<file path="config.mk">
export PLATFORM = ihp-sg13g2
export DESIGN_NAME = io_hub
export DESIGN_NICKNAME = d
export VERILOG_FILES = /design/src/rtl/io_hub.sv
export SDC_FILE = /design/constraint.sdc
export NUM_CORES = 1
export LEC_CHECK = 0
export ABC_AREA = 1
export BUFFER_PORTS_ARGS = -buffer_cell sg13g2_buf_2
export CAP_MARGIN = 15
export CORE_UTILIZATION = 45
export DETAILED_ROUTE_END_ITERATION = 6
export GPL_ROUTABILITY_DRIVEN = 0
export PLACE_DENSITY = 0.68
export SLEW_MARGIN = 20
export SYNTH_ARGS = -nofsm -noshare
export SYNTH_HDL_FRONTEND = slang
export SYNTH_SLANG_ARGS = --single-unit
export TNS_END_PERCENT = 5
</file>
<file path="constraint.sdc">
create_clock -name clock -period 4.65 [get_ports clock]
set_input_delay 0.6975 -clock clock [delete_from_list [all_inputs] [get_ports clock]]
set_output_delay 0.6975 -clock clock [all_outputs]
set_load 0.005 [all_outputs]
</file>
<file path="src/rtl/io_hub.sv">
// Memory-mapped I/O hub for the single-cycle MIPS core: switches, debounced
// buttons with sticky events, LEDs, display control and a free-running timer.
module io_hub #(
    parameter int unsigned NUM_BTN    = 4,
    parameter int unsigned SW_WIDTH   = 24,
    parameter int unsigned LED_WIDTH  = 24,
    parameter int unsigned DEB_CYCLES = 20000
) (
    input  logic                 clock,
    input  logic                 reset,
    input  logic [4:0]           addr,
    input  logic [31:0]          wdata,
    input  logic                 io_read,
    input  logic                 io_write,
    output logic [31:0]          rdata,
    input  logic [SW_WIDTH-1:0]  switch,
    input  logic [NUM_BTN-1:0]   button,
    output logic [LED_WIDTH-1:0] led_out,
    output logic [31:0]          seg_data,
    output logic [7:0]           digit_en,
    output logic                 blink_en,
    output logic                 irq
);
    localparam int unsigned CNT_W = $clog2(DEB_CYCLES);
    localparam logic [CNT_W-1:0] CNT_LAST = CNT_W'(DEB_CYCLES - 1);

    localparam logic [2:0] R_SW   = 3'd0;
    localparam logic [2:0] R_BTN  = 3'd1;
    localparam logic [2:0] R_EVT  = 3'd2;
    localparam logic [2:0] R_LED  = 3'd3;
    localparam logic [2:0] R_SEG  = 3'd4;
    localparam logic [2:0] R_CTRL = 3'd5;
    localparam logic [2:0] R_TMR  = 3'd6;

    logic [2:0]                     sel;
    logic [SW_WIDTH-1:0]            sw_s1_q, sw_s2_q;
    logic [NUM_BTN-1:0]             btn_s1_q, btn_s2_q;
    logic [NUM_BTN-1:0]             stable_q, stable_d;
    logic [NUM_BTN-1:0][CNT_W-1:0]  cnt_q, cnt_d;
    logic [NUM_BTN-1:0]             event_q, event_d, evt_clr;
    logic [LED_WIDTH-1:0]           led_q, led_d;
    logic [31:0]                    seg_q, seg_d;
    logic [7:0]                     digit_q, digit_d;
    logic                           blink_q, blink_d;
    logic [NUM_BTN-1:0]             mask_q, mask_d;
    logic [31:0]                    timer_q, timer_d;
    logic                           unused_addr_c;

    assign sel           = addr[4:2];
    assign unused_addr_c = ^addr[1:0];

    // Debounce: a channel flips only after DEB_CYCLES consecutive differing samples
    always_comb begin
        stable_d = stable_q;
        for (int i = 0; i < int'(NUM_BTN); i++) begin
            cnt_d[i] = '0;
            if (btn_s2_q[i] != stable_q[i]) begin
                if (cnt_q[i] == CNT_LAST) begin
                    stable_d[i] = btn_s2_q[i];
                end else begin
                    cnt_d[i] = cnt_q[i] + CNT_W'(1);
                end
            end
        end
    end

    // Register writes; a new rising event overrides a same-cycle W1C clear
    always_comb begin
        led_d   = led_q;
        seg_d   = seg_q;
        digit_d = digit_q;
        blink_d = blink_q;
        mask_d  = mask_q;
        timer_d = timer_q + 32'd1;
        evt_clr = '0;
        if (io_write) begin
            case (sel)
                R_EVT:  evt_clr = wdata[NUM_BTN-1:0];
                R_LED:  led_d   = wdata[LED_WIDTH-1:0];
                R_SEG:  seg_d   = wdata;
                R_CTRL: begin
                    blink_d = wdata[0];
                    digit_d = wdata[15:8];
                    mask_d  = wdata[16 +: NUM_BTN];
                end
                R_TMR:  timer_d = wdata;
                default: ;
            endcase
        end
        event_d = (event_q & ~evt_clr) | (stable_d & ~stable_q);
    end

    always_ff @(posedge clock or negedge reset) begin
        if (!reset) begin
            sw_s1_q  <= '0;
            sw_s2_q  <= '0;
            btn_s1_q <= '0;
            btn_s2_q <= '0;
            stable_q <= '0;
            cnt_q    <= '0;
            event_q  <= '0;
            led_q    <= '0;
            seg_q    <= '0;
            digit_q  <= 8'hFF;
            blink_q  <= 1'b0;
            mask_q   <= '0;
            timer_q  <= '0;
        end else begin
            sw_s1_q  <= switch;
            sw_s2_q  <= sw_s1_q;
            btn_s1_q <= button;
            btn_s2_q <= btn_s1_q;
            stable_q <= stable_d;
            cnt_q    <= cnt_d;
            event_q  <= event_d;
            led_q    <= led_d;
            seg_q    <= seg_d;
            digit_q  <= digit_d;
            blink_q  <= blink_d;
            mask_q   <= mask_d;
            timer_q  <= timer_d;
        end
    end

    // Combinational read mux; a concurrent write is seen only after the edge
    always_comb begin
        rdata = '0;
        if (io_read) begin
            case (sel)
                R_SW:   rdata = 32'(sw_s2_q);
                R_BTN:  rdata = 32'(stable_q);
                R_EVT:  rdata = 32'(event_q);
                R_LED:  rdata = 32'(led_q);
                R_SEG:  rdata = seg_q;
                R_CTRL: rdata = {16'(mask_q), digit_q, 7'd0, blink_q};
                R_TMR:  rdata = timer_q;
                default: rdata = '0;
            endcase
        end
    end

    assign led_out  = led_q;
    assign seg_data = seg_q;
    assign digit_en = digit_q;
    assign blink_en = blink_q;
    assign irq      = |(event_q & mask_q);

endmodule
</file>
# Word level (Yosys, flattened, before mapping)

Cells that the tools add are included.

Bitwise logic cells: 6
Reductions and logical operators: 5
Muxes and demuxes: 22
Eq/ne operators: 14
Add/subtract/negate cells: 5

Operators by type and width:

| kind                                                 | number |
|---|---|
| one-hot mux 32 bit (7 select lines)                  | 1 |
| two-way mux 15 bit                                   | 8 |
| two-way mux 32 bit                                   | 3 |
| adder 15 x 1 -> 15 bit (second input constant)       | 4 |
| equality test 15 bit (second input constant)         | 4 |
| adder 32 x 1 -> 32 bit (second input constant)       | 1 |
| bitwise AND 4 bit                                    | 3 |
| equality test 3 bit (second input constant)          | 3 |
| two-way mux 1 bit                                    | 8 |
| two-way mux 4 bit                                    | 2 |
| inverter 4 bit                                       | 2 |
| equality test 3 x 2 -> 1 bit (second input constant) | 2 |
| AND reduction 2 bit                                  | 3 |
| inequality test 1 bit                                | 4 |
| bitwise OR 4 bit                                     | 1 |
| OR reduction 4 bit                                   | 1 |
| equality test 3 x 1 -> 1 bit (second input constant) | 1 |
| zero test 3 bit                                      | 1 |

Register bits after elaboration: 225
Input port bits: 69
Output and inout bits: 98
Word-level logic and storage cells: 68

# Depth between registers and ports, before layout

Gate-level depths: netlist of run 1.

Word-level depth: 6
Gate-level depth with buffers: 24
Depth with buffers taken out: 24

# Worst setup path after synthesis of run 1

Ideal clock, no wire load.

Path kind: register to register
Start point: register timer_q[1]
End point: register timer_q[29]
Stages on the path, launching flop included: 18
Setup slack: 2.400 ns
Arrival: 2.133 ns
Period minus slack after synthesis: 2.250 ns
Library setup time: 0.117 ns
Cells stage by stage: dfrbpq_1 nand2_2 nor3_2 nand4_1 nor3_2 nand4_1 nor3_2 nand4_1 nor3_2 nand3_1 nor3_2 nand3_1 buf_4 nor2_2 nand3_1 nand2_1 nand3_1 nand2_1

Longest elaborated chain between the ends: 3

RTL lines:

| item                     | RTL line | text |
|---|---|---|
| start, declared          | 46       | `logic [31:0] timer_q, timer_d;` |
| start signal, assigned   | 121      | `timer_q <= timer_d;` |
| adder 32 x 1 -> 32 bit * | 74       | `timer_d = timer_q + 32'd1;` |
| two-way mux 32 bit       | 77       | `case (sel)` |
| two-way mux 32 bit *     | 76       | `if (io_write) begin` |
| named net timer_d[29]    | 46       |  |

The timed path passes the listed nets; every way through them passes the cells marked *.
A chain may end at the register's enable or synchronous reset.

# Final worst setup path of run 1

Ends and elaborated chain as after synthesis.

==> reports/summary.md, run 1 <==
* 20.1% — layout overhead on the synthesized area
* 164 — number of buffers added on ports
* 63.2% — share of Yosys cell area claimed by the top area cell type
* 9 — maximum number of pins on one net before global-route repair
* 0 — antenna diode count
* dfrbpq_1, nand2_1, o21ai_1 — most area-consuming cells after synthesis
* 0 — total congestion overflow
* 1.19 uW — P_leak
* 0.36 ns — worst stage delay on the critical path
* 0 — initial antenna violation count
* 3 — number of buffers on the longest clock path
* reg -> reg — Hold Path Class
* built — TritonCTS clock tree
* finished clean — outcome
* 53800 um2 — overall die area
* 3.02 ns — time the worst path needs with I/O delays and setup
* 27100 um — half-perimeter wire length after detailed placement
* 1 — synth warn
* 1002 — Post-Synthesis Cells
* 0.28 ns — insertion delay to the later sink of the worst-skew pair
* 0.00535 V — Worst VDD drop
* 225 — CTS Sinks
* 7689 — vias in the first global route
* 25 — Synth cell types
* 1320 — NumNets Final
* 0 — max-fanout violation count
* simple AND/OR/NAND/NOR gates — family with the most delay on the worst path
* 0.00729 ns — clock skew
* 17500 um2 — post-synthesis instance area
* 4.82 ns — Crit path required time
* 331 MHz — highest attainable clock frequency
* flip-flop — Setup crit end kind
* 3.19 ns — endpoint arrival time on the critical path
* 63.2% — proportion of synthesized chip area in sequential cells
* 0 ns — summed negative setup slack over all endpoints
* 0 — number of maximum-capacitance violations
* 55.4% — Post-Route Utilization
* 8.47% — total track usage
* 0 — final routed DRC violation total
* 7538 — vias after detailed routing
* reg -> reg — worst setup path class
* dfrbpq_1, nand2_1, inv_1 — ranking of synthesized cells by instance count
* 232 um — overall die height
* 53500 um — global-route wire length before repair
* flip-flop — nature of the critical path startpoint
* 244 nW/um2 — power density over the cells
* 38 — number of buffers inserted during clock tree synthesis
* 0 — num tapcells
* 5 — maximum fanout along the worst path
* 0 — setup violation total in the final timing report
* 232 um — Die X-Extent
* 34900 um — routed wire length
* 0 — ANT nets after route
* 0 — sum of buffers and inverters on the critical path
* nor3_2 — most frequent cell on the critical path
* 225 — total of flip-flops plus latches after synthesis
* 0 — number of buffers inserted for hold repair after clock tree synthesis
* 3 — Clock H-tree levels
* 17.4 um2 — Avg Inst Size Synth
* 27.9 um — Avg WL per Cell
* 0 — Hold Fails Final Rpt
* 1071 — net count after synthesis
* 85.7% — normalized max-slew margin
* dfrbpq_1 — most instantiated library cell after synthesis
* dfrbpq_1 — flip-flop cell with the highest count after synthesis
* 6.01 — via count normalized by instance count
* 0 — Final Slew Violations
* 167 — # IOs
* dfrbpq_1 — top cell type by total area after synthesis
* false — unrepaired setup endpoints after global routing
* 17.0% — share of post-route cells with drive strength above 1
* 0 — CTS-repair resized insts
* buf_8 — Root Buffer Master
* 51 — Row Count
* 65.0% — Final period util
* 37800 um2 — placeable core area
* 4 — first-pass detailed-route iteration total
* 2014 — fill cell total of the finished layout
* 0 — post-CTS setup repair buffer count
* 0.03 ns — Reg clk slew, reported paths
* nand2_2 > nor3_2 > nand4_1 > nor3_2 > nand4_1 > nor3_2 > nand4_1 > nor3_2 > nand3_1 > nor3_2 > nand3_1 > nor2_2 > nand3_1 > nand2_1 > nand3_1 > nand2_1 — critical path, cell by cell
* 0.359 ns — Tightest Pin Transition
* 46.1% — Starting Density
* 371 — DRC marker count from the first detailed-route iteration
* nand4_1 — Crit-path slowest cell
-- through the flow --
stage | worst slack, ns | area (um2) | hold WS (ns) | total power, uW | cells
detailed placement | 1.63 | 19200 | 0.184 | 3400 | 1211
global placement | 1.72 | 19200 | 0.184 | 3390 | 1211
global route | 1.25 | 21000 | 0.193 | 5270 | 1254
floorplan | 2.40 | 17500 | 0.184 | 3160 | 1002
CTS | 1.61 | 21000 | 0.191 | 5140 | 1254
finish | 1.63 | 21000 | 0.187 | 5120 | 1254
-- sequential cells by signal, summed over array words and instances, names as in the netlist --
signal and cells:
btn_s2_q 4, sw_s2_q 24, digit_en 8, cnt_q 60
blink_en 1, sw_s1_q 24, event_q 4, seg_data 32
stable_q 4, mask_q 4, timer_q 32, led_out 24
btn_s1_q 4
-- final timing paths --
path                            start     endpoint  slack [ns]  depth (start not counted)
hold / removal             sw_s1_q[7]   sw_s2_q[7]        0.19                          0
setup / recovery           timer_q[1]  timer_q[29]        1.63                         16
max in group asynchronous       reset  led_out[13]        2.79                          6
hold reg to reg            sw_s1_q[7]   sw_s2_q[7]        0.19                          0
setup reg to reg           timer_q[1]  timer_q[29]        1.63                         16
min in group asynchronous       reset   sw_s1_q[4]        0.64                          1
-- worst reg2reg max path, stage delays in order (launching register included) --
cell and delay, ns:
dfrbpq_1 0.20, nand2_2 0.10, nor3_2 0.13, nand4_1 0.24, nor3_2 0.18, nand4_1 0.27
nor3_2 0.19, nand4_1 0.36, nor3_2 0.18, nand3_1 0.22, nor3_2 0.14, nand3_1 0.21
nor2_2 0.17, nand3_1 0.13, nand2_1 0.06, nand3_1 0.07, nand2_1 0.04
-- report_power, final --
part | total [uW] | switching (uW) | internal [uW]
sequential | 2980 | 103 | 2880
combinational | 402 | 222 | 180
clock | 1740 | 567 | 1170
total | 5120 | 892 | 4230
-- final cells by class --
type / count / area [um2] / share of cell area [%]
Sequential cell: 225 / 11000 / 52.6
Multi-Input combinational cell: 618 / 5470 / 26.1
Timing Repair Buffer: 248 / 2100 / 10.0
Clock buffer: 42 / 1710 / 8.16
Inverter: 120 / 653 / 3.12
Clock inverter: 1 / 5.44 / 0.0260
-- metal layers --
layer | wire (um) | share of wire, % | up-vias | GRT usage (%)
Metal1 | - | - | 4001 | -
Metal2 | 18800 | 54 | 3411 | 21.2
Metal3 | 15400 | 44 | 124 | 13.5
Metal4 | 702 | 2.0 | 2 | 0
Metal5 | 36 | 0.10 | - | 0
-- logic make-up after synthesis --
group	after synthesis	synth area share, %
simple gates	410	19.1
flops	225	63.2
compound gates	191	10.7
buf+inv	159	5.50
xor+xnor	9	0.749
mux	8	0.832
-- cells in the final DEF, fill, tap and decap left out --
cell type	n
buf_8	9
buf_1	84
a21o_1	1
nand3_1	32
a221oi_1	6
nand2b_1	15
inv_1	121
buf_2	164
a21oi_1	23
nand3b_1	6
nand2_1	161
buf_16	33
dfrbpq_1	225
nor4_1	4
a22oi_1	54
nor2_1	98
mux2_1	8
and2_1	12
nor2_2	1
nor3_2	5
nand4_1	5
nor2b_1	11
nor3_1	59
xnor2_1	9
nand2_2	1
o21ai_1	107
No activity file was read; power rests on OpenSTA's default activity.
==> inputs of run 2 (changes only) <==
- ABC_AREA: 1 -> 0
- PLACE_DENSITY: 0.68 -> 0.67
- clock period: 4.65 -> 2.96 ns (I/O delays scaled with it)
==> run 2 against run 1 <==
Highest routed layer is now Metal4. Final cell count fell by 2.2%. Sequential power increased by 61%. Largest power group unchanged. Critical path depth decreased by 8. Sequential cell count unchanged.
==> reports/summary.md, run 2 <==
* finished clean — outcome
* 0.392 ns — Tightest Pin Transition, +0.0328 ns
* 3 — Clock H-tree levels, unchanged
* dfrbpq_1, nor2_1, mux2_1 — ranking of synthesized cells by instance count
* 225 — total of flip-flops plus latches after synthesis, unchanged
* 0 — ANT nets after route, unchanged
* 0 — antenna diode count, unchanged
* 42400 um2 — placeable core area, +12%
* 54 — Row Count, +5.9%
* input port — nature of the critical path startpoint
* 0 — final routed DRC violation total, unchanged
* 1.72 ns — endpoint arrival time on the critical path, -1.47 ns
* 167 — # IOs, unchanged
* built — TritonCTS clock tree
* 0 — initial antenna violation count, unchanged
* 0 — post-CTS setup repair buffer count, unchanged
* 0.798 ns — worst path setup slack after routing, -0.830 ns
* 164 — number of buffers added on ports, unchanged
* 1.39 uW — P_leak, +16%
* 0 — Final Slew Violations, unchanged
* sw_s1_q[7] — start point of the worst hold path
* dfrbpq_1 — most common cell after layout, fill and taps aside
* 0 — max-fanout violation count, unchanged
* dfrbpq_1 — top cell type by total area after synthesis
* 225 — CTS Sinks, unchanged
* 0 — Hold Fails Final Rpt, unchanged
* 0 — number of buffers inserted for hold repair after clock tree synthesis, unchanged
* in -> out — worst setup path class
* 16.8% — simple-gate area share of the yosys netlist, -2.3 points
* buf_8 — Root Buffer Master
* 0 ns — summed negative setup slack over all endpoints, unchanged
* 2.16 ns — time the worst path needs with I/O delays and setup
* 17.4% — share of post-route cells with drive strength above 1, +0.46 points
* 0 — total congestion overflow, unchanged
* 56.3% — proportion of synthesized chip area in sequential cells, -6.8 points
* 59600 um — global-route wire length before repair, +11%
* 73.0% — Final period util
* 3 — number of buffers on the longest clock path, unchanged
* Metal2 — Most Used Layer, Global Route
* 13.5% — Metal3 usage in global routing, about the same
* 0.00884 V — Worst VDD drop, +65%
* 8.65% — total track usage, +0.18 points
* 19600 um2 — post-synthesis instance area, +12%
* 0.29 ns — insertion delay to the later sink of the worst-skew pair, about the same
* 8363 — vias in the first global route, +8.8%
* 11000 um2 — FF/Latch Area, unchanged
* simple AND/OR/NAND/NOR gates — largest family of logic cells by synthesized area
* 5 — first-pass detailed-route iteration total, +1
* dfrbpq_1 — most instantiated library cell after synthesis
* dfrbpq_1, mux2_1, xnor2_1 — most area-consuming cells after synthesis
* dfrbpq_1 — flip-flop cell with the highest count after synthesis
* 5.34% — xor/xnor share of the synthesized area, +4.6 points
* 1012 — Post-Synthesis Cells, +1.0%
* 46.1% — Starting Density, about the same
* 7.36% — compound-cell area share of the yosys netlist, -3.3 points
* 2293 — fill cell total of the finished layout, +14%
* 31.7 um — Avg WL per Cell, +14%
* 1293 — NumNets Final, -2.0%
* 0 — number of maximum-capacitance violations, unchanged
* 59300 um2 — overall die area, +10%
* 57.7% — sequential share of power, -0.5 points
* dfrbpq_1, buf_2, buf_1, nor2_1, mux2_1 — commonest cells after routing, fill and taps aside
* 30400 um — half-perimeter wire length after detailed placement, +12%
* 56.3% — share of Yosys cell area claimed by the top area cell type, -6.8 points
* 32.9% — clock network fraction of design power, -1.1 points
* 610 — DRC marker count from the first detailed-route iteration, +64%
* 8.44% — mux cell area share after synthesis, +7.6 points
* 0 — setup violation total in the final timing report, unchanged
* 244 um — Die X-Extent, +5.0%
* 84.4% — normalized max-slew margin, -1.3 points
* 38900 um — routed wire length, +11%
* primary output — Setup crit end kind
* reg -> reg — Hold Path Class
* 60 — flip-flop count of the largest register after layout, unchanged
* 463 MHz — highest attainable clock frequency
* timer_q[0] — launch instance of the worst register-to-register path
* cnt_q — register bank with the most flops
* 1550 uW — net load switching power, +73%
* 0% — Metal4 global-route usage, unchanged
* 1 — synth warn, unchanged
* 33 — Synth cell types, +32%
* 0.03 ns — Reg clk slew, reported paths, about the same
* 15.4% — layout overhead on the synthesized area
* 8350 uW — overall power after layout, +63%
* 370 nW/um2 — power density over the cells, +51%
* 9 — maximum number of pins on one net before global-route repair, unchanged
* 19.3 um2 — Avg Inst Size Synth, +11%
* 0 — CTS-repair resized insts, unchanged
* 6.53 — via count normalized by instance count, +8.6%
* 38 — number of buffers inserted during clock tree synthesis, unchanged
* 0.807 ns — worst setup slack after placement, -0.823 ns
* 7 — maximum fanout along the worst path, +2
* 53.2% — Post-Route Utilization, -2.1 points
* 8012 — vias after detailed routing, +6.3%
* 0.00954 ns — clock skew, +0.00225 ns
* 244 um — overall die height, +5.0%
* 0 — num tapcells, unchanged
* 6800 uW — internal power consumption, +61%
* 1081 — net count after synthesis, +0.93%
* 18.5% — switching part of the total, +1.1 points
* 7420 um2 — area of the multi-input gates, +36%
* 2.52 ns — Crit path required time, -2.30 ns
* addr[4] — Worst Setup SP
* false — unrepaired setup endpoints after global routing
* 21.9% — Metal2 track demand over resource, +0.69 points
* 9.5% — share of power burned in combinational logic, +1.6 points
==> run 2: path summary, 6_finish.rpt <==
path,slack [ns],endpoint,depth (start not counted)
max,0.80,rdata[12],8
min,0.19,sw_s2_q[7],0
max reg2reg,1.39,timer_q[23],5
min reg2reg,0.19,sw_s2_q[7],0
max in group asynchronous,1.75,led_out[14],4
min in group asynchronous,0.40,sw_s1_q[4],1
==> run 2: power groups by stage <==
stage	clock (uW)	combinational, uW	sequential (uW)
final	2740	790	4810
after floorplan	0	545	4720
after global routing	2880	874	4850
after CTS	2770	799	4810
after global placement	0	781	4840
after detailed placement	0	793	4840
==> run 2: layout make-up <==
| type | count | area share, % |
|---|---|---|
| Multi-Input combinational cell | 655 | 32.8 |
| Clock buffer | 42 | 7.57 |
| Timing Repair Buffer | 261 | 9.72 |
| Inverter | 43 | 1.04 |
| Clock inverter | 1 | 0.0241 |
| Sequential cell | 225 | 48.8 |
==> run 2: cells by family after synthesis <==
logic type             count (synthesis)
buffers and inverters                132
AND/OR/NAND/NOR                      356
XOR/XNOR                              72
flip-flops                           225
AO/OA/AOI/OAI                        136
multiplexers                          91
==> run 2: metrics by stage <==
step | instance area (um2) | instances | hold slack, ns
after global placement | 20900 | 1184 | 0.184
after CTS | 22600 | 1227 | 0.191
after global routing | 22600 | 1227 | 0.189
final | 22600 | 1227 | 0.189
after detailed placement | 20900 | 1184 | 0.184
after floorplan | 19600 | 1012 | 0.184
==> run 2: critical path, stage by stage <==
cell	delay, ns
buf_2	0.11
buf_1	0.19
inv_1	0.14
nor2_1	0.27
buf_1	0.20
a221oi_1	0.10
nor3_1	0.14
buf_2	0.12
==> run 2: metal layers <==
metal / wire length, um / share of wire [%] / vias to the layer above
Metal2: 20900 / 54 / 3731
Metal1: - / - / 4134
Metal4: 1110 / 2.8 / 0
Metal5: 0 / 0 / -
Metal3: 16900 / 43 / 147
==> inputs of run 3 (changes only) <==
- clock period: 2.96 -> 2.08 ns (I/O delays scaled with it)
==> run 3 against run 2 <==
Via count is 1.1% higher. Largest power group unchanged. Largest cell class unchanged. Hold slack worse by 0.085 ns. Total power is 43% higher. Combinational power is 44% higher. Critical endpoint is now rdata[13].
==> reports/summary.md, run 3 (synthesized netlist as in run 2, its figures left out) <==
* 0 — final routed DRC violation total, unchanged
* 3 — number of buffers on the longest clock path, unchanged
* 0 — setup violation total in the final timing report, unchanged
* 555 MHz — highest attainable clock frequency
* 523 nW/um2 — power density over the cells, +42%
* 18.2% — share of post-route cells with drive strength above 1, +0.73 points
* 0.00769 ns — clock skew, -0.00184 ns
* finished clean — outcome
* 0.104 ns — Hold Worst Slack, -0.0848 ns
* 225 — CTS Sinks, unchanged
* 0 — Final Slew Violations, unchanged
* sw_s1_q[11] — end point of the most critical hold path
* 86.6% — Final period util
* 59300 um2 — overall die area, unchanged
* 85.0% — normalized max-slew margin, +0.66 points
* 46.1% — Starting Density, unchanged
* 6.54 — via count normalized by instance count, +0.22%
* 1 — worst hold path stage count, +1
* 8 — maximum fanout along the worst path, +1
* 1070 um — Metal4 WL, -3.3%
* 1.49 ns — endpoint arrival time on the critical path, -0.23 ns
* 60 — flip-flop count of the largest register after layout, unchanged
* dfrbpq_1 — most common cell after layout, fill and taps aside
* 0 — number of buffers inserted for hold repair after clock tree synthesis, unchanged
* built — TritonCTS clock tree
* primary output — Setup crit end kind
* 32.1 um — Avg WL per Cell, +1.2%
* 39700 um — routed wire length, +2.1%
* 244 um — Die X-Extent, unchanged
* cnt_q — register bank with the most flops
* 5 — Worst R2R Path Depth, unchanged
* 0 — number of maximum-capacitance violations, unchanged
* 3 — Clock H-tree levels, unchanged
* 8102 — vias after detailed routing, +1.1%
* 17400 um — Metal3 wirelength from detailed routing, +3.5%
* 0 — initial antenna violation count, unchanged
* 0 — CTS-repair resized insts, unchanged
* 0 — post-CTS setup repair buffer count, unchanged
* 8341 — vias in the first global route, -0.26%
* 164 — number of buffers added on ports, unchanged
* 1.38 uW — P_leak, -0.54%
* 0 ns — summed negative setup slack over all endpoints, unchanged
* 0.278 ns — worst path setup slack after routing, -0.520 ns
* 1.77 ns — Crit path required time, -0.75 ns
* timer_q[23] — capture point of the worst reg-to-reg path
* 0.61 ns — R2R Setup Slk, -0.78 ns
* switch[11] — start point of the worst hold path
* buf_8 — Root Buffer Master
* 0.29 ns — insertion delay to the later sink of the worst-skew pair, about the same
* 0.33 ns — worst stage delay on the critical path, +0.06 ns
* 1238 — non-filler cells in the finished layout, +0.90%
* 42400 um2 — placeable core area, unchanged
* 16.2% — layout overhead on the synthesized area
* 0 — max-fanout violation count, unchanged
* dfrbpq_1, buf_2, buf_1, nor2_1, mux2_1 — commonest cells after routing, fill and taps aside
* false — unrepaired setup endpoints after global routing
* 244 um — overall die height, unchanged
* 21200 um — total routed wire length on the Metal2 layer, +1.3%
* nor2b_1 — Crit-path slowest cell
* 1.80 ns — time the worst path needs with I/O delays and setup
* 59700 um — global-route wire length before repair, +0.18%
* 1304 — NumNets Final, +0.85%
* 0.02 ns — Reg clk slew, reported paths, about the same
* 0 — total congestion overflow, unchanged
* 54 — Row Count, unchanged
* 0.0110 V — Worst VDD drop, +25%
* 0.375 ns — Tightest Pin Transition, -0.0165 ns
* 167 — # IOs, unchanged
* 0 — ANT nets after route, unchanged
* 0.286 ns — worst setup slack after placement, -0.520 ns
* 0 — antenna diode count, unchanged
* 8.74% — total track usage, +0.098 points
* 0 — num tapcells, unchanged
* buf_2 > nor2b_1 > buf_1 > buf_1 > a221oi_1 > nor3_1 > buf_2 — critical path, cell by cell
* 38 — number of buffers inserted during clock tree synthesis, unchanged
* in -> out — worst setup path class
* 4 — first-pass detailed-route iteration total, -1
* timer_q[5] — launch instance of the worst register-to-register path
* 0 — Hold Fails Final Rpt, unchanged
* in -> reg — Hold Path Class
* 1195 — placed instance count, +0.93%
* input port — nature of the critical path startpoint
* 427 — DRC marker count from the first detailed-route iteration, -30%
* 9 — maximum number of pins on one net before global-route repair, unchanged
* 31000 um — half-perimeter wire length after detailed placement, +1.9%
run 3: cell count changes in the layout (fill, tap and decap cells not counted):
cell | before | now
buf_2 | 166 | 173
buf_8 | 9 | 13
run 3: stage by stage:
step / util, % / instance area (um2) / total power, uW
after global routing: 53.6 / 22700 / 12300
after global placement: 49.6 / 21000 / 8000
after CTS: 53.6 / 22700 / 11900
after floorplan: - / 19600 / 7490
final: 53.6 / 22700 / 11900
after detailed placement: 49.6 / 21000 / 8030
run 3: where the power goes:
| group | total [uW] | switching [uW] | internal, uW |
|---|---|---|---|
| clock network | 3910 | 1300 | 2620 |
| logic | 1140 | 560 | 580 |
| registers | 6850 | 359 | 6490 |
run 3: worst max path at each step:
stage / slack, ns / cells after the start / start / end
after floorplan: 0.75 / 5 / addr[4] / rdata[10]
after global placement: 0.32 / 8 / addr[4] / rdata[20]
after detailed placement: 0.29 / 7 / addr[4] / rdata[19]
after CTS: 0.29 / 7 / addr[4] / rdata[19]
after global routing: 0.17 / 7 / addr[4] / rdata[19]
final: 0.28 / 7 / addr[4] / rdata[13]
run 3: layout make-up:
cell class,count,area [um2]
Fill cell,2270,19700
Multi-Input combinational cell,655,7420
Clock buffer,42,1710
Sequential cell,225,11000
Timing Repair Buffer,272,2350
Clock inverter,1,5.44
Inverter,43,234
run 3: worst max-delay path, delay by kind of cell:
family / cells / cell delay [ns]
buffers and inverters: 4 / 0.60
AND/OR/NAND/NOR: 2 / 0.47
AO/OA/AOI/OAI: 1 / 0.09
run 3: metal layers:
| metal | GRT usage, % | share of wire [%] | vias to the layer above |
|---|---|---|---|
| Metal1 | - | - | 4154 |
| Metal2 | 21.5 | 53 | 3773 |
| Metal3 | 14.1 | 44 | 173 |
| Metal4 | 0.0441 | 2.7 | 2 |
| Metal5 | 0 | 0.033 | - |
